--- src/rtl/bandai_eeprom_port_if.sv ---
// Console register bus plus Microwire pins for the cartridge EEPROM port.
interface bandai_eeprom_port_if;
  logic       en;
  logic [7:0] addr;
  logic       we;
  logic [7:0] wdata;
  logic [7:0] rdata;
  logic       ee_cs;
  logic       ee_sk;
  logic       ee_di;
  logic       ee_do;
  logic       busy;

  modport master (
    output en, addr, we, wdata, ee_do,
    input  rdata, ee_cs, ee_sk, ee_di, busy
  );

  modport slave (
    input  en, addr, we, wdata, ee_do,
    output rdata, ee_cs, ee_sk, ee_di, busy
  );
endinterface

--- src/rtl/bandai_eeprom_port.sv ---
// Bandai mapper EEPROM port: turns C4h-C8h register accesses into 93Cx6 (x16)
// Microwire transactions and reports read data and status back to the console.
module bandai_eeprom_port #(
  parameter int unsigned CLK_DIV   = 4,
  parameter int unsigned ADDR_BITS = 6,
  parameter int unsigned TIMEOUT   = 65535
) (
  input  logic                clk,
  input  logic                rst,
  bandai_eeprom_port_if.slave bus
);

  localparam int unsigned CMD_BITS = ADDR_BITS + 3;
  localparam int unsigned DIV_W    = $clog2(2 * CLK_DIV);
  localparam int unsigned BIT_W    = $clog2(CMD_BITS + 16);
  localparam int unsigned TMO_W    = (TIMEOUT > 1) ? $clog2(TIMEOUT) : 1;

  localparam logic [2:0] S_IDLE        = 3'd0;
  localparam logic [2:0] S_CMD         = 3'd1;
  localparam logic [2:0] S_DIN         = 3'd2;
  localparam logic [2:0] S_DOUT        = 3'd3;
  localparam logic [2:0] S_DESEL       = 3'd4;
  localparam logic [2:0] S_POLL        = 3'd5;
  localparam logic [2:0] S_DESEL_FINAL = 3'd6;

  localparam logic [1:0] OP_READ  = 2'd0;
  localparam logic [1:0] OP_WRITE = 2'd1;
  localparam logic [1:0] OP_CMD   = 2'd2;

  logic [2:0]          state,    state_d;
  logic [1:0]          op,       op_d;
  logic [15:0]         data,     data_d;
  logic [15:0]         cmd,      cmd_d;
  logic [CMD_BITS-1:0] sr,       sr_d;
  logic [DIV_W-1:0]    div,      div_d;
  logic                ph,       ph_d;
  logic [BIT_W-1:0]    bit_cnt,  bit_cnt_d;
  logic [TMO_W-1:0]    tmo,      tmo_d;
  logic                done,     done_d;
  logic                tmo_flag, tmo_flag_d;
  logic                cs,       cs_d;
  logic                sk,       sk_d;
  logic                di,       di_d;
  logic                busy,     busy_d;
  logic                fin;
  logic                half_end;
  logic                last_bit;

  assign half_end = (div == DIV_W'(CLK_DIV - 1));
  assign last_bit = (state == S_CMD) ? (bit_cnt == BIT_W'(CMD_BITS - 1))
                                     : (bit_cnt == BIT_W'(15));

  // State and datapath registers; reset drops CS immediately.
  always_ff @(posedge clk or posedge rst) begin
    if (rst) begin
      state    <= S_IDLE;
      op       <= OP_READ;
      data     <= '0;
      cmd      <= '0;
      sr       <= '0;
      div      <= '0;
      ph       <= 1'b0;
      bit_cnt  <= '0;
      tmo      <= '0;
      done     <= 1'b0;
      tmo_flag <= 1'b0;
      cs       <= 1'b0;
      sk       <= 1'b0;
      di       <= 1'b0;
      busy     <= 1'b0;
    end else begin
      state    <= state_d;
      op       <= op_d;
      data     <= data_d;
      cmd      <= cmd_d;
      sr       <= sr_d;
      div      <= div_d;
      ph       <= ph_d;
      bit_cnt  <= bit_cnt_d;
      tmo      <= tmo_d;
      done     <= done_d;
      tmo_flag <= tmo_flag_d;
      cs       <= cs_d;
      sk       <= sk_d;
      di       <= di_d;
      busy     <= busy_d;
    end
  end

  // Next state: bus writes in IDLE, SK phase generation, shifting, polling.
  always_comb begin
    state_d    = state;
    op_d       = op;
    data_d     = data;
    cmd_d      = cmd;
    sr_d       = sr;
    div_d      = div;
    ph_d       = ph;
    bit_cnt_d  = bit_cnt;
    tmo_d      = tmo;
    done_d     = done;
    tmo_flag_d = tmo_flag;
    cs_d       = cs;
    sk_d       = sk;
    di_d       = di;
    busy_d     = busy;
    fin        = 1'b0;

    case (state)
      S_IDLE: begin
        if (bus.en && bus.we) begin
          case (bus.addr)
            8'hC4: data_d[7:0]  = bus.wdata;
            8'hC5: data_d[15:8] = bus.wdata;
            8'hC6: cmd_d[7:0]   = bus.wdata;
            8'hC7: cmd_d[15:8]  = bus.wdata;
            8'hC8: if (bus.wdata[6:4] != 3'b000) begin
              if (bus.wdata[4])      op_d = OP_READ;
              else if (bus.wdata[5]) op_d = OP_WRITE;
              else                   op_d = OP_CMD;
              state_d    = S_CMD;
              done_d     = 1'b0;
              tmo_flag_d = 1'b0;
              busy_d     = 1'b1;
              cs_d       = 1'b1;
              sk_d       = 1'b0;
              di_d       = 1'b1;
              sr_d       = {1'b1, cmd[ADDR_BITS+1:0]};
              div_d      = '0;
              ph_d       = 1'b0;
              bit_cnt_d  = '0;
            end
            default: ;
          endcase
        end
      end

      S_CMD, S_DIN, S_DOUT: begin
        if (!half_end) begin
          div_d = div + 1'b1;
        end else begin
          div_d = '0;
          ph_d  = ~ph;
          sk_d  = ~ph;
          // End of the high phase: one bit period completed.
          if (ph) begin
            bit_cnt_d = last_bit ? '0 : bit_cnt + 1'b1;
            if (state == S_CMD) begin
              sr_d = {sr[CMD_BITS-2:0], sr[CMD_BITS-1]};
              di_d = sr[CMD_BITS-2];
              if (last_bit) begin
                if (op == OP_READ) begin
                  state_d = S_DIN;
                  di_d    = 1'b0;
                end else if (op == OP_WRITE) begin
                  state_d = S_DOUT;
                  di_d    = data[15];
                end else begin
                  state_d = S_DESEL;
                  cs_d    = 1'b0;
                  di_d    = 1'b0;
                end
              end
            end else if (state == S_DIN) begin
              data_d = {data[14:0], bus.ee_do};
              if (last_bit) begin
                state_d = S_DESEL_FINAL;
                cs_d    = 1'b0;
              end
            end else begin
              // Rotate so the data register is intact after 16 bits.
              data_d = {data[14:0], data[15]};
              di_d   = data[14];
              if (last_bit) begin
                state_d = S_DESEL;
                cs_d    = 1'b0;
                di_d    = 1'b0;
              end
            end
          end
        end
      end

      S_DESEL: begin
        if (div == DIV_W'(2 * CLK_DIV - 1)) begin
          div_d = '0;
          if (op == OP_WRITE || cmd[ADDR_BITS+1:ADDR_BITS] != 2'b00) begin
            state_d = S_POLL;
            cs_d    = 1'b1;
            tmo_d   = '0;
          end else begin
            fin = 1'b1;
          end
        end else begin
          div_d = div + 1'b1;
        end
      end

      S_POLL: begin
        if (bus.ee_do) begin
          fin = 1'b1;
        end else if (tmo == TMO_W'(TIMEOUT - 1)) begin
          tmo_flag_d = 1'b1;
          fin        = 1'b1;
        end else begin
          tmo_d = tmo + 1'b1;
        end
      end

      S_DESEL_FINAL: fin = 1'b1;

      default: state_d = S_IDLE;
    endcase

    // Completion collapses straight back to IDLE.
    if (fin) begin
      state_d = S_IDLE;
      done_d  = 1'b1;
      busy_d  = 1'b0;
      cs_d    = 1'b0;
      sk_d    = 1'b0;
      di_d    = 1'b0;
    end
  end

  // Combinational register read-back, masked while locked.
  always_comb begin
    bus.rdata = 8'hFF;
    if (bus.en) begin
      case (bus.addr)
        8'hC4:   bus.rdata = data[7:0];
        8'hC5:   bus.rdata = data[15:8];
        8'hC6:   bus.rdata = cmd[7:0];
        8'hC7:   bus.rdata = cmd[15:8];
        8'hC8:   bus.rdata = {tmo_flag, 5'b00000, ~busy, done};
        default: bus.rdata = 8'hFF;
      endcase
    end
  end

  assign bus.ee_cs = cs;
  assign bus.ee_sk = sk;
  assign bus.ee_di = di;
  assign bus.busy  = busy;

endmodule
--- src/flat_wrapper.sv ---
// flat-port wrapper written by rule: the top's interface ports become plain ports
module bandai_eeprom_port_flat 
#(
  parameter int unsigned CLK_DIV   = 4,
  parameter int unsigned ADDR_BITS = 6,
  parameter int unsigned TIMEOUT   = 65535
)
  (clk, rst, bus_en, bus_addr, bus_we, bus_wdata, bus_ee_do, bus_rdata, bus_ee_cs, bus_ee_sk, bus_ee_di, bus_busy);
  bandai_eeprom_port_if bus_i ();
  input  logic clk;
  input  logic rst;
  input wire logic [$bits(bus_i.en)-1:0] bus_en;
  input wire logic [$bits(bus_i.addr)-1:0] bus_addr;
  input wire logic [$bits(bus_i.we)-1:0] bus_we;
  input wire logic [$bits(bus_i.wdata)-1:0] bus_wdata;
  input wire logic [$bits(bus_i.ee_do)-1:0] bus_ee_do;
  output wire logic [$bits(bus_i.rdata)-1:0] bus_rdata;
  output wire logic [$bits(bus_i.ee_cs)-1:0] bus_ee_cs;
  output wire logic [$bits(bus_i.ee_sk)-1:0] bus_ee_sk;
  output wire logic [$bits(bus_i.ee_di)-1:0] bus_ee_di;
  output wire logic [$bits(bus_i.busy)-1:0] bus_busy;
  assign bus_i.en = bus_en;
  assign bus_i.addr = bus_addr;
  assign bus_i.we = bus_we;
  assign bus_i.wdata = bus_wdata;
  assign bus_i.ee_do = bus_ee_do;
  assign bus_rdata = bus_i.rdata;
  assign bus_ee_cs = bus_i.ee_cs;
  assign bus_ee_sk = bus_i.ee_sk;
  assign bus_ee_di = bus_i.ee_di;
  assign bus_busy = bus_i.busy;
  bandai_eeprom_port #(.CLK_DIV(CLK_DIV), .ADDR_BITS(ADDR_BITS), .TIMEOUT(TIMEOUT)) u_core (.clk(clk), .rst(rst), .bus(bus_i));
endmodule
--- config.mk ---
export PLATFORM = ihp-sg13g2
export DESIGN_NAME = bandai_eeprom_port_flat
export DESIGN_NICKNAME = d
export VERILOG_FILES = /design/src/rtl/bandai_eeprom_port_if.sv /design/src/rtl/bandai_eeprom_port.sv /design/src/flat_wrapper.sv
export SDC_FILE = /design/constraint.sdc
export NUM_CORES = 1
export LEC_CHECK = 0
export ABC_AREA = 1
export BUFFER_PORTS_ARGS = -buffer_cell sg13g2_buf_2
export CAP_MARGIN = 20
export CORE_ASPECT_RATIO = 1.75
export CORE_MARGIN = 35
export CORE_UTILIZATION = 48
export CTS_BUF_LIST = sg13g2_buf_16
export CTS_CLUSTER_DIAMETER = 150
export DETAILED_ROUTE_END_ITERATION = 10
export PLACE_DENSITY = 0.67
export SYNTH_ARGS = -nofsm -noshare
export SYNTH_HDL_FRONTEND = slang
export SYNTH_SLANG_ARGS = --single-unit
--- constraint.sdc ---
create_clock -name clk -period 2.1 [get_ports clk]
set_input_delay 0.21 -clock clk [delete_from_list [all_inputs] [get_ports clk]]
set_output_delay 0.21 -clock clk [all_outputs]
set_load 0.02 [all_outputs]
# ---- Word level (Yosys, flattened, before mapping)
# Cells that the tools add are included.
dict set report word_totals {
  wordCells 195
  register_bits 77
}
dict set report classes {
  n_mux 96
  n_addsub 3
  reduce_logical 34
  bitwise_logic 2
  n_eq_ne 43
}
# op count
set ops {}
lappend ops {{$mux W16} 8}
lappend ops {{$pmux W16 S2} 2}
lappend ops {{$mux W3} 20}
lappend ops {{$mux W9} 6}
lappend ops {{$eq A8 B8 Y1 const B} 5}
lappend ops {{$pmux W8 S5} 1}
lappend ops {{$mux W1} 39}
lappend ops {{$mux W5} 6}
lappend ops {{$mux W8} 3}
lappend ops {{$ne A3 B1 Y1 const B} 8}
lappend ops {{$reduce_and A6 Y1} 4}
lappend ops {{$ne A2 B1 Y1 const B} 10}
lappend ops {{$pmux W9 S2} 1}
lappend ops {{$add A16 B1 Y16 const B} 1}
lappend ops {{$eq A16 B16 Y1 const B} 1}
lappend ops {{$reduce_bool A2 Y1} 8}
lappend ops {{$reduce_and A5 Y1} 3}
lappend ops {{$reduce_and A7 Y1} 2}
lappend ops {{$eq A3 B3 Y1 const B} 4}
lappend ops {{$pmux W3 S4} 1}
lappend ops {{$reduce_and A4 Y1} 3}
lappend ops {{$reduce_and A11 Y1} 1}
lappend ops {{$eq A5 B4 Y1 const B} 2}
lappend ops {{$ne A2 B2 Y1 const B} 5}
lappend ops {{23 further kinds} 34}

# ---- Depth between registers and ports, before layout
dict set report logic_depth {
  ltp_word 9
  mapped_depth 13
  ltp_nobuf 12
}

# ---- Least setup slack after synthesis
# OpenSTA, ideal clock, no wires.
dict set report synth_timing {
  path_kind {in2out}
  startpoint {input bus_addr[4]}
  endpoint {output bus_rdata[0]}
  arrival_time_ns 1.079
  stages 8
  slack_ns 0.811
  path_buffers 1
  path_cell_list {nor2_1 -> nor2b_2 -> nand3_1 -> inv_1 -> o21ai_1 -> buf_1 -> a21oi_1 -> nand4_1}
}
dict set report synth_between {
  elab_chain_cells 3
  word_cells_on_any_way 7
}
# element line
set synth_rtl {}
lappend synth_rtl {{start, declared} flat_wrapper.sv:13} ;# input wire logic [$bits(bus_i.addr)-1:0] bus_addr;
lappend synth_rtl {{$eq A8 B8 Y1} bandai_eeprom_port.sv:230} ;# case (bus.addr)
lappend synth_rtl {{$pmux W8 S5 *} bandai_eeprom_port.sv:230}
lappend synth_rtl {{$mux W8 *} bandai_eeprom_port.sv:229} ;# if (bus.en) begin
lappend synth_rtl {{end, declared} flat_wrapper.sv:17} ;# output wire logic [$bits(bus_i.rdata)-1:0] bus_rdata;
# Every way passes the cells marked *; elsewhere a longest branch is shown, timed or not.

# ---- Worst setup path after layout
dict set report layout_timing {
  startpoint {register u_core.state[0]}
  endpoint {register u_core.data[9]}
}
dict set report layout_between {
  elab_chain_cells 4
  word_cells_on_any_way 13
}
# element line
set layout_rtl {}
lappend layout_rtl {{start, declared} bandai_eeprom_port.sv:30} ;# logic [2:0] state, state_d;
lappend layout_rtl {{start signal, assigned} bandai_eeprom_port.sv:72} ;# state <= state_d;
lappend layout_rtl {{$eq A3 B2 Y1 or $eq A3 B1 Y1 (tied branches)} {bandai_eeprom_port.sv:109, bandai_eeprom_port.sv:148}}
lappend layout_rtl {{$reduce_or A3 Y1} bandai_eeprom_port.sv:109} ;# case (state)
lappend layout_rtl {{$ne A2 B1 Y1 (no source line) (tied with other cells)} --}
lappend layout_rtl {{$reduce_and A6 Y1 (no source line)} --}
lappend layout_rtl {{end signal, assigned} bandai_eeprom_port.sv:74} ;# data <= data_d;
lappend layout_rtl {{end, declared} bandai_eeprom_port.sv:32} ;# logic [15:0] data, data_d;
# Parallel ways exist; a longest one is shown, timed or not.
# A chain may end at the register's enable or synchronous reset.

==> results.md <==
* Core Region at around 16000 um2
* Max-slew violations at 0
* Clock Tree Root: buf_16
* Post-CTS setup buffer count at 0
* PD cells at approximately 630 nW/um2
* Worst Path Required at roughly 2.2 ns
* Pleak at 0.458 uW
* Drt drc at 0
* Num ports at 33
* Ant diodes at 0
* Total number of vias at between 3000 and 4000
* Worst Setup End Kind: flip-flop
* CP peak stage delay at around 0.26 ns
* Multi-input combinational cell area at 3320 um2
* Worst slew margin at 0.838
* Peak VDD IR at around 0.0057 V
* Width of the die at about 170 um
* Failing checks: fanout limit
* Largest area contributor in the netlist: dfrbpq_1
* Die Y at around 240 um
* GR Overflow Total at 0
* Final GP Congestion at 0.521
* Syn_nets at 568
* Share of layout cells above drive strength 1 at 0.123
* Post-Syn Instances at around 550
* Setup TNS at 0 ns
* RSZ-0062 raised after global routing: no
* Final hold viol count at 0
* Synthesized area at 7750 um2
* Slew @ Worst Pin at around 0.4 ns
* Netlist cell types at 30
* Num CTS Buffers at 17
* Die Area at between 30000 and 40000 um2
* # hold bufs at CTS at 0
* Clk buf depth at 2
* Total clock sinks at between 70 and 80
* Fin util at 0.571
* FF+latch count, synth at 77
* Final setup viols at 0
* Arrival time worst endpoint at around 1.8 ns
* Critical path type: reg2reg
* Register Area at between 3000 and 4000 um2
* Mean Syn Cell Area at approximately 14 um2
* Tot Pwr at around 5600 uW
* Tap cells at 0
* DRT iter0 DRCs at ~320
* Post-DP HPWL at about 13 mm
* Iteration count of the initial detailed-routing pass at 4
* Share of the synthesized area in the top cell type at 0.487
* Status: finished, violations left
* Layout area overhead at 14.4%
* Net count, final at 640
* Worst path top cell family by delay: simple AND/OR/NAND/NOR gates
* Final WL at 16.2 mm
* Crit path max fanout at 8
* Buffers added on ports at 32
* Final period utilization at 0.801
* Global-route wire length before repair at about 25 mm
* # rows at 43
* Top cell by count, worst path: o21ai_1
* Yosys warnings at 1
* Initial antenna violation count at 0
* Pins over their fanout limit at 1
* All-Layer GR Usage at 0.0557
* Achievable Freq at around 0.59 GHz
* Commonest non-fill, non-tap cells in the layout: nand2_1 (96), dfrbpq_1 (77), nor2_1 (69)
* Synth top area cells: dfrbpq_1 (49%), nand2_1 (9.0%), a21oi_1 (6.6%)
* Fill count at between 800 and 900
* Cells along the critical path: nor2_2 -> inv_2 -> nand2_2 -> nor2_1 -> inv_1 -> and3_1 -> o21ai_1 -> buf_1 -> nand2_1 -> o21ai_1
* Wire per inst at about 26 um
* Worst skew pair latency at 0.22 ns
* CTS tree: built
* Pin count of the biggest net entering global routing at 17
* Worst Skew at ~0.005 ns
* Commonest non-fill, non-tap cell in the layout: nand2_1
* Initial core utilization at 0.499
* # H-tree levels at 4
* Critical Path Start Type: flip-flop
* Worst-path clk slew at approximately 0.020 ns
* Max-Cap Viols at 0
* Vias in the first global route at roughly 3700
* Post-CTS Resized at 0
* CP max stage cell: dfrbpq_1
* Final ANT Viol Nets at 0
* HP Class: in2reg
* Sequential cell area fraction in the yosys report at 0.487
* Vias per cell at roughly 6.4
* Tmin final at 1.68 ns
* CP bufs+invs at 3
[Yosys cell counts]
| library cell | number |
|---|---|
| nand4_1 | 5 |
| nor2_1 | 69 |
| nand3_1 | 32 |
| buf_8 | 5 |
| a21oi_1 | 56 |
| and2_1 | 1 |
| and3_1 | 1 |
| nor3_1 | 15 |
| nor2b_1 | 5 |
| nor4_1 | 2 |
| a22oi_1 | 9 |
| inv_1 | 61 |
| dfrbpq_1 | 77 |
| inv_2 | 6 |
| buf_2 | 6 |
| nand3b_1 | 2 |
| inv_4 | 2 |
| nor2b_2 | 2 |
| o21ai_1 | 54 |
| xnor2_1 | 3 |
| a21o_1 | 1 |
| buf_4 | 4 |
| mux2_1 | 2 |
| a221oi_1 | 6 |
| nor2_2 | 8 |
| buf_1 | 4 |
| nand2_2 | 6 |
| nand2b_1 | 6 |
| nor3_2 | 1 |
| nand2_1 | 96 |
[worst register-to-register path: stages, from the launching register on]
cell and delay, ns:
dfrbpq_1 0.26, nor2_2 0.11, inv_2 0.05, nand2_2 0.09
nor2_1 0.23, inv_1 0.15, and3_1 0.15, o21ai_1 0.14
buf_1 0.23, nand2_1 0.08, o21ai_1 0.05
[metal layers]
layer   vias up  global-route usage  wire length (um)
Metal4        0             0.00187               958
Metal1     2011                   -                 -
Metal5        -                   0                 0
Metal2     1822               0.155              9010
Metal3      148              0.0754              6240
[metrics by stage]
step           instances  cell area, um2  worst slack, ns  hold WS, ns
4_1_cts              620            8860            0.442        0.166
2_1_floorplan        547            7750            0.344        0.262
3_5_place_dp         600            8070            0.474        0.275
3_3_place_gp         600            8070            0.463        0.273
6_report             620            8860            0.419        0.181
5_1_grt              620            8860            0.249        0.159
[final timing paths]
check | cells past startpoint | slack [ns] | start | to
setup / recovery | 10 | 0.42 | u_core.state[0] | u_core.data[9]
hold / removal | 3 | 0.18 | bus_wdata[5] | u_core.op[0]
setup reg to reg | 10 | 0.42 | u_core.state[0] | u_core.data[9]
hold reg to reg | 2 | 0.28 | u_core.tmo[5] | u_core.tmo[5]
max in group asynchronous | 5 | 1.16 | rst | u_core.bit_cnt[4]
min in group asynchronous | 2 | 0.33 | rst | u_core.tmo[4]
[kinds of logic after synthesis]
logic type | after synthesis | synth area share
xor gates and xnor gates | 3 | 0.00562
and+or+nand+nor | 251 | 0.264
buffers and inverters | 88 | 0.0848
AOI/OAI and AO/OA | 126 | 0.154
DFF | 77 | 0.487
muxes | 2 | 0.00469
[where the power goes]
group          switching (uW)  internal, uW
combinational             809           409
clock                     486          1170
sequential                200          2480
[sequential cells by signal, indices dropped and copies added, names as in the netlist]
signal	count
u_core.cmd	16
u_core.data	16
u_core.tmo	16
u_core.sr	9
u_core.bit_cnt	5
u_core.div	3
u_core.state	3
u_core.op	2
u_core.bus.busy	1
u_core.bus.ee_cs	1
u_core.bus.ee_di	1
u_core.bus.ee_sk	1
u_core.done	1
u_core.ph	1
u_core.tmo_flag	1
[final cells by class]
class	count	share of cell area
Inverter	69	0.0449
Sequential cell	77	0.426
Clock buffer	17	0.0871
Multi-Input combinational cell	382	0.374
Timing Repair Buffer	72	0.0660
Clock inverter	3	0.00184
Note: power is estimated with default switching activity, not from simulation.
